## config.mk

```make
export PLATFORM = asap7
export DESIGN_NAME = axis_result_capture
export DESIGN_NICKNAME = d
export VERILOG_FILES = /design/src/rtl/axis_test_pkg.sv /design/src/rtl/axis_result_capture_ram.sv /design/src/rtl/axis_result_capture.sv
export SDC_FILE = /design/constraint.sdc
export NUM_CORES = 1
export LEC_CHECK = 0
export BUFFER_PORTS_ARGS = -buffer_cell BUFx4_ASAP7_75t_R
export CAP_MARGIN = 20
export CELL_PAD_IN_SITES_DETAIL_PLACEMENT = 0
export CELL_PAD_IN_SITES_GLOBAL_PLACEMENT = 1
export CORE_MARGIN = 1
export CORE_UTILIZATION = 30
export CORNER = TC
export CTS_BUF_LIST = BUFx16f_ASAP7_75t_R
export DETAILED_ROUTE_END_ITERATION = 10
export PLACE_DENSITY_LB_ADDON = 0.1
export SLEW_MARGIN = 20
export SYNTH_ARGS = -nofsm -noshare
export SYNTH_HDL_FRONTEND = slang
export SYNTH_HIERARCHICAL = 1
export SYNTH_MINIMUM_KEEP_SIZE = 0
export SYNTH_SLANG_ARGS = --single-unit
```

## constraint.sdc

```tcl
# times in ps, capacitances in fF
create_clock -name clock -period 1157 [get_ports clock]
set_clock_uncertainty 20 [all_clocks]
set_input_delay 173.55 -clock clock [delete_from_list [all_inputs] [get_ports clock]]
set_output_delay 173.55 -clock clock [all_outputs]
set_load 1 [all_outputs]
```

## src/rtl/axis_test_pkg.sv

```systemverilog
// Shared types and sizing for the AXI-Stream result-capture test loop.
// State encoding, default widths and a saturating counter helper.
package axis_test_pkg;

   localparam int AXIS_DATA_W   = 32;
   localparam int CAPTURE_DEPTH = 16;

   typedef enum logic [1:0] {
      IDLE = 2'd0,
      CAPT = 2'd1,
      DONE = 2'd2
   } cap_state_e;

   // Cycle counters stick at all-ones rather than wrapping back to a small value.
   function automatic logic [31:0] sat_inc32(input logic [31:0] v);
      return (v == 32'hFFFF_FFFF) ? v : v + 32'd1;
   endfunction

endpackage

```

## src/rtl/axis_result_capture_ram.sv

```systemverilog
// Capture buffer: one write port, one read port with a registered read.
// Contents are not reset; only the read register clears so readback starts at 0.
module capture_ram #(
   parameter int WIDTH = 45,
   parameter int DEPTH = 16,
   parameter int AW    = $clog2(DEPTH)
) (
   input  logic             clock,
   input  logic             reset_n,
   input  logic             wr_en_i,
   input  logic [AW-1:0]    wr_addr_i,
   input  logic [WIDTH-1:0] wr_data_i,
   input  logic [AW-1:0]    rd_addr_i,
   output logic [WIDTH-1:0] rd_data_o
);

   logic [WIDTH-1:0] mem_q [DEPTH];
   logic [WIDTH-1:0] rd_word_q;

   always_ff @(posedge clock) begin
      if (wr_en_i) begin
         mem_q[wr_addr_i] <= wr_data_i;
      end
   end

   always_ff @(posedge clock or negedge reset_n) begin
      if (!reset_n) begin
         rd_word_q <= '0;
      end else begin
         rd_word_q <= mem_q[rd_addr_i];
      end
   end

   assign rd_data_o = rd_word_q;

endmodule

```

## src/rtl/axis_result_capture.sv

```systemverilog
// AXI-Stream sink that captures one packet after an arm edge and measures
// the latency from the arm edge to the first accepted beat, for VIO readback.
module axis_result_capture
   import axis_test_pkg::*;
#(
   parameter int DATA_W       = AXIS_DATA_W,
   parameter int DEPTH        = CAPTURE_DEPTH,
   parameter bit BACKPRESSURE = 1'b0
) (
   input  logic                     clock,
   input  logic                     reset_n,
   input  logic [DATA_W-1:0]        s_tdata,
   input  logic                     s_tvalid,
   output logic                     s_tready,
   input  logic                     s_tlast,
   input  logic [DATA_W/8-1:0]      s_tkeep,
   input  logic                     s_tuser,
   input  logic                     arm,
   input  logic [$clog2(DEPTH)-1:0] rd_addr,
   output logic [DATA_W-1:0]        rd_data,
   output logic [DATA_W/8:0]        rd_meta,
   output logic [$clog2(DEPTH):0]   beat_count,
   output logic [31:0]              first_cycles,
   output logic                     busy,
   output logic                     done,
   output logic                     overflow
);

   localparam int AW     = $clog2(DEPTH);
   localparam int KW     = DATA_W / 8;
   localparam int WORD_W = DATA_W + KW + 1;
   localparam logic [AW:0] DEPTH_C = (AW + 1)'(DEPTH);
   localparam logic [AW:0] ONE_C   = (AW + 1)'(1);

   cap_state_e        state_q, state_d;
   logic              arm_q;
   logic              live_q;
   logic [AW:0]       count_q, count_d;
   logic [31:0]       first_q, first_d;
   logic              seen_q, seen_d;
   logic              ovf_q, ovf_d;

   logic              arm_edge;
   logic              accept;
   logic              buf_full;
   logic              wr_en;
   logic [WORD_W-1:0] wr_word;
   logic [WORD_W-1:0] rd_word;

   assign arm_edge = arm & ~arm_q;
   assign buf_full = (count_q == DEPTH_C);
   assign accept   = s_tvalid & s_tready;
   assign wr_word  = {s_tuser, s_tkeep, s_tdata};

   // live_q keeps ready low while in reset; it rises on the first edge after release.
   generate
      if (BACKPRESSURE) begin : g_bp
         assign s_tready = live_q && (state_q == CAPT) && !buf_full;
      end else begin : g_nobp
         assign s_tready = live_q;
      end
   endgenerate

   always_ff @(posedge clock or negedge reset_n) begin
      if (!reset_n) begin
         state_q <= IDLE;
         arm_q   <= 1'b0;
         live_q  <= 1'b0;
         count_q <= '0;
         first_q <= '0;
         seen_q  <= 1'b0;
         ovf_q   <= 1'b0;
      end else begin
         state_q <= state_d;
         arm_q   <= arm;
         live_q  <= 1'b1;
         count_q <= count_d;
         first_q <= first_d;
         seen_q  <= seen_d;
         ovf_q   <= ovf_d;
      end
   end

   always_comb begin
      state_d = state_q;
      count_d = count_q;
      first_d = first_q;
      seen_d  = seen_q;
      ovf_d   = ovf_q;
      wr_en   = 1'b0;

      // An arm edge restarts from any state; a beat in that same cycle is ignored.
      if (arm_edge) begin
         state_d = CAPT;
         count_d = '0;
         first_d = '0;
         seen_d  = 1'b0;
         ovf_d   = 1'b0;
      end else if (state_q == CAPT) begin
         if (!seen_q) begin
            first_d = sat_inc32(first_q);
         end
         if (accept) begin
            seen_d = 1'b1;
            if (!buf_full) begin
               wr_en   = 1'b1;
               count_d = count_q + ONE_C;
            end else begin
               ovf_d = 1'b1;
            end
            if (s_tlast) begin
               state_d = DONE;
            end
         end
      end
   end

   capture_ram #(
      .WIDTH (WORD_W),
      .DEPTH (DEPTH),
      .AW    (AW)
   ) u_ram (
      .clock     (clock),
      .reset_n   (reset_n),
      .wr_en_i   (wr_en),
      .wr_addr_i (count_q[AW-1:0]),
      .wr_data_i (wr_word),
      .rd_addr_i (rd_addr),
      .rd_data_o (rd_word)
   );

   assign rd_data      = rd_word[DATA_W-1:0];
   assign rd_meta      = rd_word[WORD_W-1:DATA_W];
   assign beat_count   = count_q;
   assign first_cycles = first_q;
   assign busy         = (state_q == CAPT);
   assign done         = (state_q == DONE);
   assign overflow     = ovf_q;

endmodule

```

## asap7_excerpts/config.mk

```make
# Some lines of asap7/config.mk
# A value set with ?= is a default, which the design's own settings replace.
export DONT_USE_CELLS          = *x1p*_ASAP7* *xp*_ASAP7*
export DONT_USE_CELLS          += SDF* ICG*
export IO_PLACER_H             ?= M4
export IO_PLACER_V             ?= M5
export PLACE_DENSITY ?= 0.60
export MIN_ROUTING_LAYER       ?= M2
export MIN_CLK_ROUTING_LAYER   ?= M4
export MAX_ROUTING_LAYER       ?= M7
```

## asap7_excerpts/tech.lef

```lef
# Some lines of asap7/lef/asap7_tech_1x_201209.lef
LAYER M1
  TYPE ROUTING ;
  DIRECTION VERTICAL ;
  PITCH 0.036 ;
  WIDTH 0.018 ;
END M1
LAYER M2
  TYPE ROUTING ;
  DIRECTION HORIZONTAL ;
  WIDTH 0.018 ;
  PITCH 0.045 0.036 ;
END M2
LAYER M3
  TYPE ROUTING ;
  DIRECTION VERTICAL ;
  PITCH 0.036 ;
  WIDTH 0.018 ;
END M3
LAYER M4
  TYPE ROUTING ;
  DIRECTION HORIZONTAL ;
  PITCH 0.048 ;
  WIDTH 0.024 ;
END M4
LAYER M5
  TYPE ROUTING ;
  DIRECTION VERTICAL ;
  PITCH 0.048 ;
  WIDTH 0.024 ;
END M5
LAYER M6
  TYPE ROUTING ;
  DIRECTION HORIZONTAL ;
  PITCH 0.064 ;
  WIDTH 0.032 ;
END M6
LAYER M7
  TYPE ROUTING ;
  DIRECTION VERTICAL ;
  PITCH 0.064 ;
  WIDTH 0.032 ;
  TYPE ROUTING ;
  DIRECTION VERTICAL ;
END M7
# Some lines of asap7/lef/asap7sc7p5t_28_R_1x_220121a.lef
SITE asap7sc7p5t
  CLASS CORE ;
  SIZE 0.054 BY 0.270 ;
END asap7sc7p5t
```

## asap7_excerpts/setRC.tcl

```tcl
# Some lines of asap7/setRC.tcl
# kohm/um and fF/um, for estimates until the routed wires are extracted.
set_layer_rc -layer M2 -resistance 4.62311E-02 -capacitance 1.84542E-01
set_layer_rc -layer M3 -resistance 3.63251E-02 -capacitance 1.53955E-01
set_layer_rc -layer M4 -resistance 2.03083E-02 -capacitance 1.89434E-01
set_layer_rc -layer M5 -resistance 1.93005E-02 -capacitance 1.71593E-01
set_layer_rc -layer M6 -resistance 1.18619E-02 -capacitance 1.76146E-01
set_layer_rc -layer M7 -resistance 1.25311E-02 -capacitance 1.47030E-01
set_wire_rc -signal -resistance 3.23151E-02 -capacitance 1.73323E-01
set_wire_rc -clock -resistance 5.13971E-02 -capacitance 1.44549E-01
```

## asap7_excerpts/cells.lib

```liberty
/* An excerpt, not the whole library; the values are those that the flow read. Cells: for some kinds
   of gate, the type with the most total area after synthesis (run 1). Some cells of the worst setup
   path after synthesis (run 1) are included. Delay tables are given for some arcs of that path, cut
   to the rows and columns near its slews and loads. All files have the units and conditions of the
   first. Other cells, attributes and tables are omitted. */
/* asap7/lib/NLDM/asap7sc7p5t_AO_RVT_TT_nldm_211120.lib.gz */
library (asap7sc7p5t_AO_RVT_TT_nldm_211120) {
  delay_model : table_lookup;
  capacitive_load_unit (1,ff);
  leakage_power_unit : "1pW";
  time_unit : "1ps";
  voltage_unit : "1V";
  nom_temperature : 25;
  nom_voltage : 0.7;
  operating_conditions (PVT_0P7V_25C) {
    process : 1;
    temperature : 25;
    voltage : 0.7;
  }
  lu_table_template (delay_template_7x7_x1) {
    variable_1 : input_net_transition;
    variable_2 : total_output_net_capacitance;
  }
  cell (AO21x1_ASAP7_75t_R) {
    area : 0.08748;
    leakage_power () {
      value : 121.333;
    }
    pin (Y) {
      direction : output;
      function : "(A1 * A2) + (B)";
      max_capacitance : 46.08;
      timing () {
        related_pin : "A2";
        timing_sense : positive_unate;
        timing_type : combinational;
        cell_rise (delay_template_7x7_x1) {
          index_1 ("20, 40");
          index_2 ("0.72, 1.44");
          values ( \
            "21.2231, 24.5057", \
            "25.2341, 28.6033" \
          );
        }
      }
    }
    pin (A1) {
      direction : input;
      capacitance : 0.556025;
    }
    pin (A2) {
      direction : input;
      capacitance : 0.57002;
    }
    pin (B) {
      direction : input;
      capacitance : 0.570737;
    }
  }
}
/* asap7/lib/NLDM/asap7sc7p5t_INVBUF_RVT_TT_nldm_220122.lib.gz */
library (asap7sc7p5t_INVBUF_RVT_TT_nldm_211120) {
  lu_table_template (delay_template_7x7_x1) {
    variable_1 : input_net_transition;
    variable_2 : total_output_net_capacitance;
  }
  cell (BUFx2_ASAP7_75t_R) {
    area : 0.0729;
    pin (Y) {
      direction : output;
      function : "A";
      max_capacitance : 92.16;
      timing () {
        related_pin : "A";
        timing_sense : positive_unate;
        timing_type : combinational;
        cell_rise (delay_template_7x7_x1) {
          index_1 ("5, 10, 20, 40, 80, 160");
          index_2 ("1.44, 2.88, 5.76, 11.52");
          values ( \
            "17.1391, 20.4947, 26.5415, 38.1179", \
            "18.9382, 22.2233, 28.3809, 39.8884", \
            "22.2077, 25.515, 31.5351, 43.0399", \
            "27.6291, 31.04, 37.1229, 48.6769", \
            "34.9755, 38.488, 44.615, 56.2311", \
            "44.65, 48.4698, 54.6971, 66.3408" \
          );
        }
      }
    }
    pin (A) {
      direction : input;
      capacitance : 0.534279;
    }
  }
}
/* asap7/lib/NLDM/asap7sc7p5t_SEQ_RVT_TT_nldm_220123.lib */
library (asap7sc7p5t_SEQ_RVT_TT_nldm_220123) {
  cell (DFFHQNx1_ASAP7_75t_R) {
    area : 0.2916;
    leakage_power () {
      value : 229.737;
    }
    pin (QN) {
      direction : output;
      function : "IQN";
      max_capacitance : 46.08;
    }
    pin (CLK) {
      direction : input;
      capacitance : 0.474736;
    }
    pin (D) {
      direction : input;
      capacitance : 0.558822;
    }
    ff (IQN,IQNN) {
      clocked_on : "CLK";
      next_state : "!D";
    }
  }
}
/* asap7/lib/NLDM/asap7sc7p5t_SIMPLE_RVT_TT_nldm_211120.lib.gz */
library (asap7sc7p5t_SIMPLE_RVT_TT_nldm_211120) {
  lu_table_template (delay_template_7x7_x1) {
    variable_1 : input_net_transition;
    variable_2 : total_output_net_capacitance;
  }
  cell (AND5x1_ASAP7_75t_R) {
    area : 0.11664;
    pin (Y) {
      direction : output;
      function : "(A * B * C * D * E)";
      max_capacitance : 368.64;
      timing () {
        related_pin : "C";
        timing_sense : positive_unate;
        timing_type : combinational;
        cell_rise (delay_template_7x7_x1) {
          index_1 ("20, 40");
          index_2 ("5.76, 11.52, 23.04");
          values ( \
            "62.0912, 85.6268, 131.294", \
            "65.6967, 89.2544, 134.928" \
          );
        }
      }
    }
    pin (A) {
      direction : input;
      capacitance : 0.515454;
    }
    pin (B) {
      direction : input;
      capacitance : 0.467662;
    }
    pin (C) {
      direction : input;
      capacitance : 0.466734;
    }
    pin (D) {
      direction : input;
      capacitance : 0.468173;
    }
    pin (E) {
      direction : input;
      capacitance : 0.505024;
    }
  }
  cell (NAND2x1_ASAP7_75t_R) {
    area : 0.08748;
    pin (Y) {
      direction : output;
      function : "(!A) + (!B)";
      max_capacitance : 46.08;
      timing () {
        related_pin : "B";
        timing_sense : negative_unate;
        timing_type : combinational;
        cell_rise (delay_template_7x7_x1) {
          index_1 ("5, 10, 20");
          index_2 ("2.88, 5.76, 11.52");
          values ( \
            "17.3441, 28.825, 51.5979", \
            "19.0423, 30.5922, 53.3917", \
            "22.6515, 34.1504, 57.0868" \
          );
        }
      }
    }
    pin (A) {
      direction : input;
      capacitance : 0.990183;
    }
    pin (B) {
      direction : input;
      capacitance : 0.990331;
    }
  }
  cell (NOR2x1_ASAP7_75t_R) {
    area : 0.08748;
    leakage_power () {
      value : 82.0628;
    }
    pin (Y) {
      direction : output;
      function : "(!A * !B)";
      max_capacitance : 46.08;
    }
    pin (A) {
      direction : input;
      capacitance : 1.00136;
    }
    pin (B) {
      direction : input;
      capacitance : 1.01718;
    }
  }
}
```

# Cells and area after synthesis (run 1), for the excerpt's cell types
# lib_cell n area_um2
set synth_cells_by_type {}
lappend synth_cells_by_type {DFFHQNx1 592 172.627}
lappend synth_cells_by_type {AO21x1 532 46.539}
lappend synth_cells_by_type {NOR2x1 531 46.452}
lappend synth_cells_by_type {NAND2x1 385 33.680}
lappend synth_cells_by_type {BUFx2 168 12.247}
lappend synth_cells_by_type {AND5x1 12 1.400}
lappend synth_cells_by_type {{other types (32)} 1259 142.563}
lappend synth_cells_by_type {total 3479 455.508}

# Slew, load and delay along the worst setup path after synthesis (run 1)
# Ideal clock, no wire load.
dict set report synth_path_start {
  kind {in2reg}
  input_arrival_ps 173.5
}
# lib_cell arc edges input_transition_ps load_cap_fF cell_delay_ps
set synth_path_arcs {}
lappend synth_path_arcs {NAND2x1 B->Y fall->rise 0.0 3.78 19.2}
lappend synth_path_arcs {BUFx2 A->Y rise->rise 44.3 5.66 37.7}
lappend synth_path_arcs {BUFx2 A->Y rise->rise 29.1 6.13 34.8}
lappend synth_path_arcs {AND2x2 A->Y rise->rise 30.8 2.11 26.9}
lappend synth_path_arcs {BUFx2 A->Y rise->rise 15.0 4.92 28.2}
lappend synth_path_arcs {AND5x1 C->Y rise->rise 25.4 1.74 46.6}
lappend synth_path_arcs {BUFx6f A->Y rise->rise 25.6 9.28 26.2}
lappend synth_path_arcs {BUFx2 A->Y rise->rise 18.2 5.70 30.8}
lappend synth_path_arcs {AO21x1 A2->Y rise->rise 28.7 0.56 22.2}
dict set report synth_path_end {
  arrival_ps 446.3
  required_time_ps 1117.0
  setup_slack_ps 670.7
}

==> results of run 1 <==
==> worst max-delay path, cell delays in order <==
cell and delay, ps:
BUFx4 19, INVx1 7, OR4x1 54, NOR2x1 20, AND2x2 37, NAND2x1 18
OR4x1 106, BUFx3 100, NAND2x1 35, OA21x2 27
==> registers in the layout (all words and copies together) (netlist names) <==
register         cells
u_ram/rd_data_o     37
beat_count           5
state_q              2
seen_q               1
overflow             1
s_tready             1
u_ram/mem_q        592
arm_q                1
first_cycles        32
==> cell type report <==
class | count | area (µm²)
sequential | 672 | 203
fill | 6868 | 1040
clock inverter | 28 | 1.97
tap | 361 | 10.5
tie | 81 | 3.54
timing repair buffer | 154 | 16.5
clock buffer | 50 | 16.0
inverter | 387 | 17.0
multi-input combinational | 2120 | 206
==> stage by stage <==
step | hold slack, ps | cell area (µm²)
after floorplan | 36.4 | 459
after global placement | 40.0 | 456
after detailed placement | 39.8 | 456
after CTS | 39.4 | 474
after global routing | 42.1 | 474
final | 39.1 | 474
==> routing by layer <==
metal	vias up	global-route usage	part of all wire
M1	11400	-	-
M2	16500	0.182	0.44
M3	1098	0.161	0.49
M4	149	0.0113	0.047
M5	0	0.0146	0.023
M6	0	0	0
M7	-	0	0
==> power groups by stage <==
| stage | registers [mW] | clock network, mW | logic, mW |
|---|---|---|---|
| after floorplan | 0.977 | 0 | 0.327 |
| after global placement | 0.986 | 0 | 0.364 |
| after detailed placement | 0.986 | 0 | 0.366 |
| after CTS | 0.966 | 0.583 | 0.369 |
| after global routing | 0.970 | 0.603 | 0.388 |
| final | 0.965 | 0.572 | 0.366 |
==> synth_stat cells (6+ instances only) <==
cell	count
NOR3x1	9
BUFx2	168
NAND2x1	385
AO32x1	6
DFFASRHQNx1	80
OR3x1	24
AND5x1	12
OA21x2	84
OAI21x1	11
BUFx12f	14
AND4x1	14
AND2x4	37
BUFx6f	57
OA211x2	303
INVx1	386
AND3x1	24
BUFx3	38
OA33x2	74
BUFx4f	21
OR2x2	11
OR4x1	26
NOR2x1	531
AND2x2	11
AO21x1	532
DFFHQNx1	592
==> worst max path at each step <==
| stage | endpoint | slack (ps) | from |
|---|---|---|---|
| global route | u_ram/mem_q[2][18]$_DFFE_PP_ | 560 | s_tvalid |
| detailed placement | u_ram/mem_q[2][18]$_DFFE_PP_ | 488 | s_tvalid |
| CTS | u_ram/mem_q[2][18]$_DFFE_PP_ | 585 | s_tvalid |
| global placement | u_ram/mem_q[2][19]$_DFFE_PP_ | 486 | s_tvalid |
| finish | u_ram/mem_q[2][19]$_DFFE_PP_ | 575 | s_tvalid |
| floorplan | u_ram/mem_q[13][10]$_DFFE_PP_ | 671 | arm |
==> kinds of logic after synthesis <==
group,count (synthesis),synth area share
xor gates and xnor gates,3,0.00109
other,2,0.000192
DFF,672,0.446
buffers and inverters,685,0.103
AOI/OAI and AO/OA,1023,0.231
and+or+nand+nor,1094,0.219
==> results.cfg, run 1 <==
[outcome]
status = completed

[power_and_ir_drop]
clkPwrFrac = 0.300
seq_power_share = 0.507
irDropWorstVdd_mv = 1.34
intPower_mw = 1.40
fin_total_pwr_mw = 1.90
p_leak_nw = 411
powerDensity_mw_per_mm2 = 4010
power_frac_comb = 0.193
sw_frac_of_total = 0.266
power.net_switching_uw = 505

[route]
routed_wirelength_mm = 10.9
route.m4.wl_um = 515
post_drt_wl_per_cell_um = 2.82
vias = 29200
drt-initial-drc-count = 641
ant_nets = 0
drc = 0
m2_length_mm = 4.75
firstDrtPassIters = 4
wl_m3_mm = 5.36
viasPerCell = 7.57

[finish]
num_antenna_cells = 0
final_common_cell = DFFHQNx1
layout-drive-gt1-share = 0.219
syn_to_final_growth_pct = 4.06
finalNonFillerCells = 3853
nets = 3504
utilization = 0.313
layout_common_cells = 592 x DFFHQNx1, 532 x AO21x1, 531 x NOR2x1

[sta]
finalSetupViolCount = 0
slew_headroom = 0.258
fin_crit_ps = 582
fmax_ghz = 1.72
tightest_slew_ps = 237
finalHoldViolations = 0
tns_ps = 0
min_period_over_period = 0.503
fin_ws_ps = 575
rsz0062_at_grt = no
slew_violations = 0

[grt]
grt_pass1_vias = 26400
grt_usage = 0.0761
grt.overflow.total = 0
grt_start_max_net_pins = 156
grt_pass1_wl_mm = 15.8

[synthesis]
yosysSeqAreaShare = 0.446
synth_top_area_cell = DFFHQNx1
syn_area_per_cell_um2 = 0.131
syn_inst = 3479
synth_cell_type_count = 38
ys_top_cells_by_area = DFFHQNx1 38%, AO21x1 10%, NOR2x1 10%
ys_warn_count = 33
syn_area_um2 = 456
synth-main-ff-cell = DFFHQNx1
synth_top_area_share = 0.379
async_flop_share = 0.119
ys_ff_latch = 672

[clock_network]
cts-resized-gates = 0
cts_tree = built
cts_root_buf = BUFx16f
ctsHtreeMaxLevel = 2
clock_sinks = 672
clockBufferDepth = 3
cts_setup_buffers = 0
ctsHoldBuffers = 0
clk_pin_slew_worst_paths_ps = 15
cts_buffers = 42
insertion_delay_ps = 86

[placed_design]
dpl.cell_count = 3775
gp_congestion = 0.527
numPortBuffers = 123
hpwl_mm = 5.73
post-place-ws_ps = 488

[die]
io_pins = 124
dieArea_mm2 = 0.00168
die_y_um = 41.0
die_w_um = 41.0
initial_core_util = 0.301
num_rows = 144
core_mm2 = 0.00151

[hold_path]
hold_end = overflow$_DFFE_PN0P_
hold_depth = 1
min_from = overflow$_DFFE_PN0P_
min_path_type = register to register

[setup_path]
r2r-end = u_ram/mem_q[2][19]$_DFFE_PP_
worstSetupPathType = input port to register
cp_max_fo = 54
worstSetupStartpointType = input port
arrival_ps = 628
r2r-start = state_q[1]$_DFFE_PN0P_
required_ps = 1203
cp-end-kind = register
ff2ff_path_depth = 9
regToRegSetupSlack_ps = 604

[flow_run]
maxCapViolations = 0
No activity file was read; power rests on OpenSTA's default activity.
==> run 2: changes to the inputs <==
--- a/config.mk
+++ b/config.mk
@@ -5,6 +5,7 @@
 export SDC_FILE = /design/constraint.sdc
 export NUM_CORES = 1
 export LEC_CHECK = 0
+export ABC_AREA = 1
 export BUFFER_PORTS_ARGS = -buffer_cell BUFx4_ASAP7_75t_R
 export CAP_MARGIN = 20
 export CELL_PAD_IN_SITES_DETAIL_PLACEMENT = 0
==> constraint.sdc (replaced) <==
# times in ps, capacitances in fF
create_clock -name clock -period 560 [get_ports clock]
set_clock_uncertainty 20 [all_clocks]
set_input_delay 84 -clock clock [delete_from_list [all_inputs] [get_ports clock]]
set_output_delay 84 -clock clock [all_outputs]
set_load 1 [all_outputs]
==> results.cfg, run 2 <==
[placed_design]
gp_congestion = 0.533
dpl.cell_count = 4050
post-place-ws_ps = 86.6
hpwl_mm = 7.63
numPortBuffers = 123

[synthesis]
syn_inst = 3692
async_flop_share = 0.119
yosysSeqAreaShare = 0.410
ys_top_cells_by_area = DFFHQNx1 35%, NAND2x1 16%, OA21x2 11%
yosysMostFrequentCell = NAND2x1
synth_top_area_share = 0.349
syn_area_um2 = 495
syn_area_per_cell_um2 = 0.134
ys_warn_count = 33
synth_top_area_cell = DFFHQNx1
yosys-top-cells-count = 898 x NAND2x1, 592 x DFFHQNx1, 549 x OA21x2
synth_cell_type_count = 32
ys_ff_latch = 672
synth-main-ff-cell = DFFHQNx1

[finish]
largest_reg_flops = 592
syn_to_final_growth_pct = 4.73
final_common_cell = NAND2x1
regMostFlops = u_ram/mem_q
layout-drive-gt1-share = 0.250
num_antenna_cells = 0
nets = 3771
finalNonFillerCells = 4133
layout_common_cells = 898 x NAND2x1, 592 x DFFHQNx1, 549 x OA21x2

[setup_path]
worstSetupStartpointType = register
cp-end-kind = register
cp_max_fo = 22
critical_path.cell_chain = NOR2x1 -> AND3x1 -> NAND2x1 -> NOR2x1 -> AND3x4 -> NAND2x2 -> BUFx6f -> NAND2x1 -> OA21x2
crit_slowest_cell = DFFASRHQNx1
path_depth = 9
cp_top_family = simple AND/OR/NAND/NOR gates
cpPeakStageDelay_ps = 70
worstSetupPathType = register to register
required_ps = 608
ff2ff_path_depth = 9
crit_buf_inv = 1
arrival_ps = 528

[clock_network]
clock_sinks = 672
clockBufferDepth = 3
cts_root_buf = BUFx16f
clk_pin_slew_worst_paths_ps = 16
insertion_delay_ps = 85
cts_setup_buffers = 0
ctsHtreeMaxLevel = 2
cts_tree = built
cts_buffers = 44

[die]
dieArea_mm2 = 0.00182
die_w_um = 42.6
io_pins = 124
core_mm2 = 0.00164
num_rows = 150
die_y_um = 42.6
initial_core_util = 0.301

[power_and_ir_drop]
sw_frac_of_total = 0.288
seq_power_share = 0.502
clkPwrFrac = 0.285
p_leak_nw = 461
irDropWorstVdd_mv = 3.18
intPower_mw = 2.84
power_frac_comb = 0.214
power.net_switching_mw = 1.15
powerDensity_mw_per_mm2 = 7700

[grt]
grt_pass1_vias = 28600
grt_usage = 0.0824
grt_start_max_net_pins = 100
grt_pass1_wl_mm = 18.3
grt.overflow.total = 0

[sta]
finalSetupViolCount = 0
min_period_over_period = 0.858
finalHoldViolations = 0
rsz0062_at_grt = no
slew_headroom = 0.307
fin_ws_ps = 79.7
slew_violations = 0
fmax_ghz = 2.08
tns_ps = 0
tightest_slew_ps = 222
fin_crit_ps = 480

[route]
drc = 0
routed_wirelength_mm = 12.6
vias = 30900
drt-initial-drc-count = 340
wl_m3_mm = 6.04
ant_nets = 0
m2_length_mm = 5.92
viasPerCell = 7.48
firstDrtPassIters = 4
post_drt_wl_per_cell_um = 3.04
route.m4.wl_um = 401

[flow_run]
maxCapViolations = 0

[outcome]
status = completed

[hold_path]
min_path_type = input port to asynchronous set/reset pin
-- run 2: changes by cell type after synthesis, sizes merged, moves of 36 or more --
cell,before,now
OA211,303,0
OA21,84,549
AND2,48,84
NAND2,385,906
NOR2,531,168
INV,387,159
AOI21,5,439
OA33,74,0
AO21,535,126
OAI21,11,223
-- run 2: repair_timing --
| action | 4_1_cts | 5_1_grt |
|---|---|---|
| setup endpoints to repair | 0 | 0 |
| hold buffers | 5 | 0 |
| resized for setup | 0 | 0 |
| hold endpoints to repair | 23 | 0 |
-- run 2: final timing paths --
path,endpoint,startpoint,slack [ps]
setup / recovery,u_ram/mem_q[5][27]$_DFFE_PP_,state_q[0]$_DFFE_PN0P_,80
hold / removal,first_cycles[17]$_DFFE_PN0P_,reset_n,24
setup reg to reg,u_ram/mem_q[5][27]$_DFFE_PP_,state_q[0]$_DFFE_PN0P_,80
hold reg to reg,state_q[0]$_DFFE_PN0P_,state_q[0]$_DFFE_PN0P_,41
max in group asynchronous,u_ram/rd_data_o[24]$_DFF_PN0_,reset_n,440
min in group clock,arm_q$_DFF_PN0_,arm,25
-- run 2: cells by family after synthesis --
kind of cell    share of synthesized area
xor+xnor                          0.00162
simple gates                        0.219
compound gates                      0.291
flops                               0.410
buf+inv                            0.0778
other cells                      0.000177
-- run 2: cell type report --
| cell class | instances | area, µm² |
|---|---|---|
| fill | 7841 | 1120 |
| multi-input combinational | 2555 | 253 |
| sequential | 672 | 203 |
| timing repair buffer | 212 | 23.2 |
| clock buffer | 46 | 14.8 |
| tap | 376 | 11.0 |
| inverter | 159 | 7.32 |
| tie | 81 | 3.54 |
| clock inverter | 32 | 2.17 |
-- run 2: stage by stage --
| step | utilization | instance area, µm² | power (mW) | hold WS, ps |
|---|---|---|---|---|
| 5_1_grt | 0.316 | 518 | 4.12 | 16.0 |
| 3_3_place_gp | 0.305 | 501 | 2.90 | 41.3 |
| 4_1_cts | 0.316 | 518 | 4.03 | 5.86 |
| 6_report | 0.316 | 518 | 3.99 | 24.3 |
| 2_1_floorplan | - | 498 | 2.78 | 39.6 |
| 3_5_place_dp | 0.305 | 501 | 2.90 | 42.5 |
-- run 2: worst register-to-register path, stage delays in order (launching register included) --
cell and delay (ps):
DFFASRHQNx1 70, NOR2x1 25, AND3x1 48, NAND2x1 23, NOR2x1 30, AND3x4 61, NAND2x2 67, BUFx6f 62
NAND2x1 35, OA21x2 24
-- run 2: power by group through the flow --
stage / Clock, mW / Combinational, mW / Sequential [mW]
2_1_floorplan: 0 / 0.754 / 2.03
3_3_place_gp: 0 / 0.855 / 2.05
3_5_place_dp: 0 / 0.858 / 2.05
4_1_cts: 1.16 / 0.863 / 2.00
5_1_grt: 1.21 / 0.904 / 2.01
6_report: 1.14 / 0.853 / 2.00
-- run 2: metal layers --
layer | share of wire | up-vias | track usage
M7 | 0 | - | 0
M6 | 0 | 0 | 0
M1 | - | 12000 | -
M3 | 0.48 | 653 | 0.167
M4 | 0.032 | 133 | 0.0114
M5 | 0.017 | 0 | 0.0119
M2 | 0.47 | 18100 | 0.210
==> run 3: changes to the inputs <==
--- a/config.mk
+++ b/config.mk
@@ -6,7 +6,7 @@
 export NUM_CORES = 1
 export LEC_CHECK = 0
 export ABC_AREA = 1
-export BUFFER_PORTS_ARGS = -buffer_cell BUFx4_ASAP7_75t_R
+export BUFFER_PORTS_ARGS = -buffer_cell BUFx2_ASAP7_75t_R
 export CAP_MARGIN = 20
 export CELL_PAD_IN_SITES_DETAIL_PLACEMENT = 0
 export CELL_PAD_IN_SITES_GLOBAL_PLACEMENT = 1
==> constraint.sdc (replaced) <==
# times in ps, capacitances in fF
create_clock -name clock -period 509 [get_ports clock]
set_clock_uncertainty 20 [all_clocks]
set_input_delay 76.35 -clock clock [delete_from_list [all_inputs] [get_ports clock]]
set_output_delay 76.35 -clock clock [all_outputs]
set_load 1 [all_outputs]
==> results.cfg, run 3 (synthesis gave the netlist of run 2 again) <==
[outcome]
status = completed

[flow_run]
maxCapViolations = 0

[finish]
largest_reg_flops = 592
finalNonFillerCells = 4130
fillers = 7760
num_antenna_cells = 0
multi_input_area_um2 = 253
regMostFlops = u_ram/mem_q
layout_common_cells = 898 x NAND2x1, 592 x DFFHQNx1, 549 x OA21x2
regArea_um2 = 203
nets = 3766
final_common_cell = NAND2x1
layout-drive-gt1-share = 0.248
syn_to_final_growth_pct = 4.04
fin_area_um2 = 515

[sta]
slew_headroom = 0.316
tns_ps = 0
finalHoldViolations = 0
rsz0062_at_grt = no
fin_crit_ps = 455
fmax_ghz = 2.20
min_period_over_period = 0.894
fin_ws_ps = 53.9
tightest_slew_ps = 219
slew_violations = 0
finalSetupViolCount = 0

[setup_path]
arrival_ps = 505
critPathLaunch = state_q[0]$_DFFE_PN0P_
worstSetupPathType = register to register
cp-end-kind = register
required_ps = 559
worstSetupStartpointType = register
r2r-start = state_q[0]$_DFFE_PN0P_
cp_max_fo = 52

[clock_network]
clock_sinks = 672
ctsHtreeMaxLevel = 2
clk_pin_slew_worst_paths_ps = 16
clockBufferDepth = 3
cts_buffers = 44
cts_setup_buffers = 0
insertion_delay_ps = 87
cts_tree = built
cts_root_buf = BUFx16f

[route]
routed_wirelength_mm = 12.6
ant_nets = 0
drc = 0
vias = 31000
post_drt_wl_per_cell_um = 3.06
firstDrtPassIters = 3
drt-initial-drc-count = 381
viasPerCell = 7.51

[placed_design]
dpl.cell_count = 4041
hpwl_mm = 7.47
gp_congestion = 0.534
post-place-ws_ps = 60.1
numPortBuffers = 123
placed_area_um2 = 497

[die]
num_rows = 150
io_pins = 124
die_w_um = 42.6
initial_core_util = 0.301
die_y_um = 42.6
core_mm2 = 0.00164
dieArea_mm2 = 0.00182

[power_and_ir_drop]
powerDensity_mw_per_mm2 = 8490
irDropWorstVdd_mv = 3.05
p_leak_nw = 453

[hold_path]
min_from = s_tdata[21]
min_path_type = input port to register

[grt]
grt_usage = 0.0826
grt_pass1_vias = 28400
grt_pass1_wl_mm = 18.3
grt.overflow.total = 0
grt_start_max_net_pins = 85
-- run 3: power breakdown --
group	internal [mW]	total [mW]	switching, mW
logic	0.476	0.928	0.451
registers	2.00	2.20	0.202
clock network	0.629	1.24	0.615
total	3.10	4.37	1.27
-- run 3: timing repair --
action	in CTS	in global routing
hold endpoints to repair	27	0
gates resized for setup	0	0
hold buffers	9	0
-- run 3: final cells by class --
type / instances / share of cell area
clock buffer: 45 / 0.0280
multi-input combinational: 2555 / 0.492
timing repair buffer: 207 / 0.0386
inverter: 159 / 0.0142
tie: 81 / 0.00688
clock inverter: 35 / 0.00470
sequential: 672 / 0.394
tap: 376 / 0.0213
-- run 3: layer usage --
layer  share of wire  routed length [µm]  vias up  GRT usage
M6                 0                   0        0          0
M4             0.031                 390      134     0.0107
M3              0.49                6180      720      0.171
M5             0.016                 205        0     0.0110
M7                 0                   0        -          0
M1                 -                   -    12000          -
M2              0.46                5850    18100      0.207
-- run 3: worst paths after layout --
kind / to / slack [ps] / cells past startpoint
max reg2reg: u_ram/mem_q[1][24]$_DFFE_PP_ / 54 / 9
max: u_ram/mem_q[1][24]$_DFFE_PP_ / 54 / 9
min: u_ram/mem_q[11][21]$_DFFE_PP_ / 17 / 2
max in group asynchronous: u_ram/rd_data_o[19]$_DFF_PN0_ / 362 / 5
min in group asynchronous: first_cycles[8]$_DFFE_PN0P_ / 30 / 5
min reg2reg: state_q[0]$_DFFE_PN0P_ / 43 / 1
-- run 3: stage by stage --
step / hold WS (ps) / utilization / power (mW)
final: 16.7 / 0.314 / 4.37
after global routing: 11.0 / 0.314 / 4.52
after CTS: 2.63 / 0.314 / 4.41
after detailed placement: 43.1 / 0.303 / 3.18
after global placement: 41.5 / 0.303 / 3.18
after floorplan: 35.2 / - / 3.06
-- run 3: critical path: stages (launching register included) --
cell,delay [ps]
DFFASRHQNx1,70
NOR2x1,25
AND3x1,46
NAND2x1,21
NOR2x1,31
AND3x4,61
NAND2x1,23
BUFx6f,38
NAND2x1,31
OA21x2,26
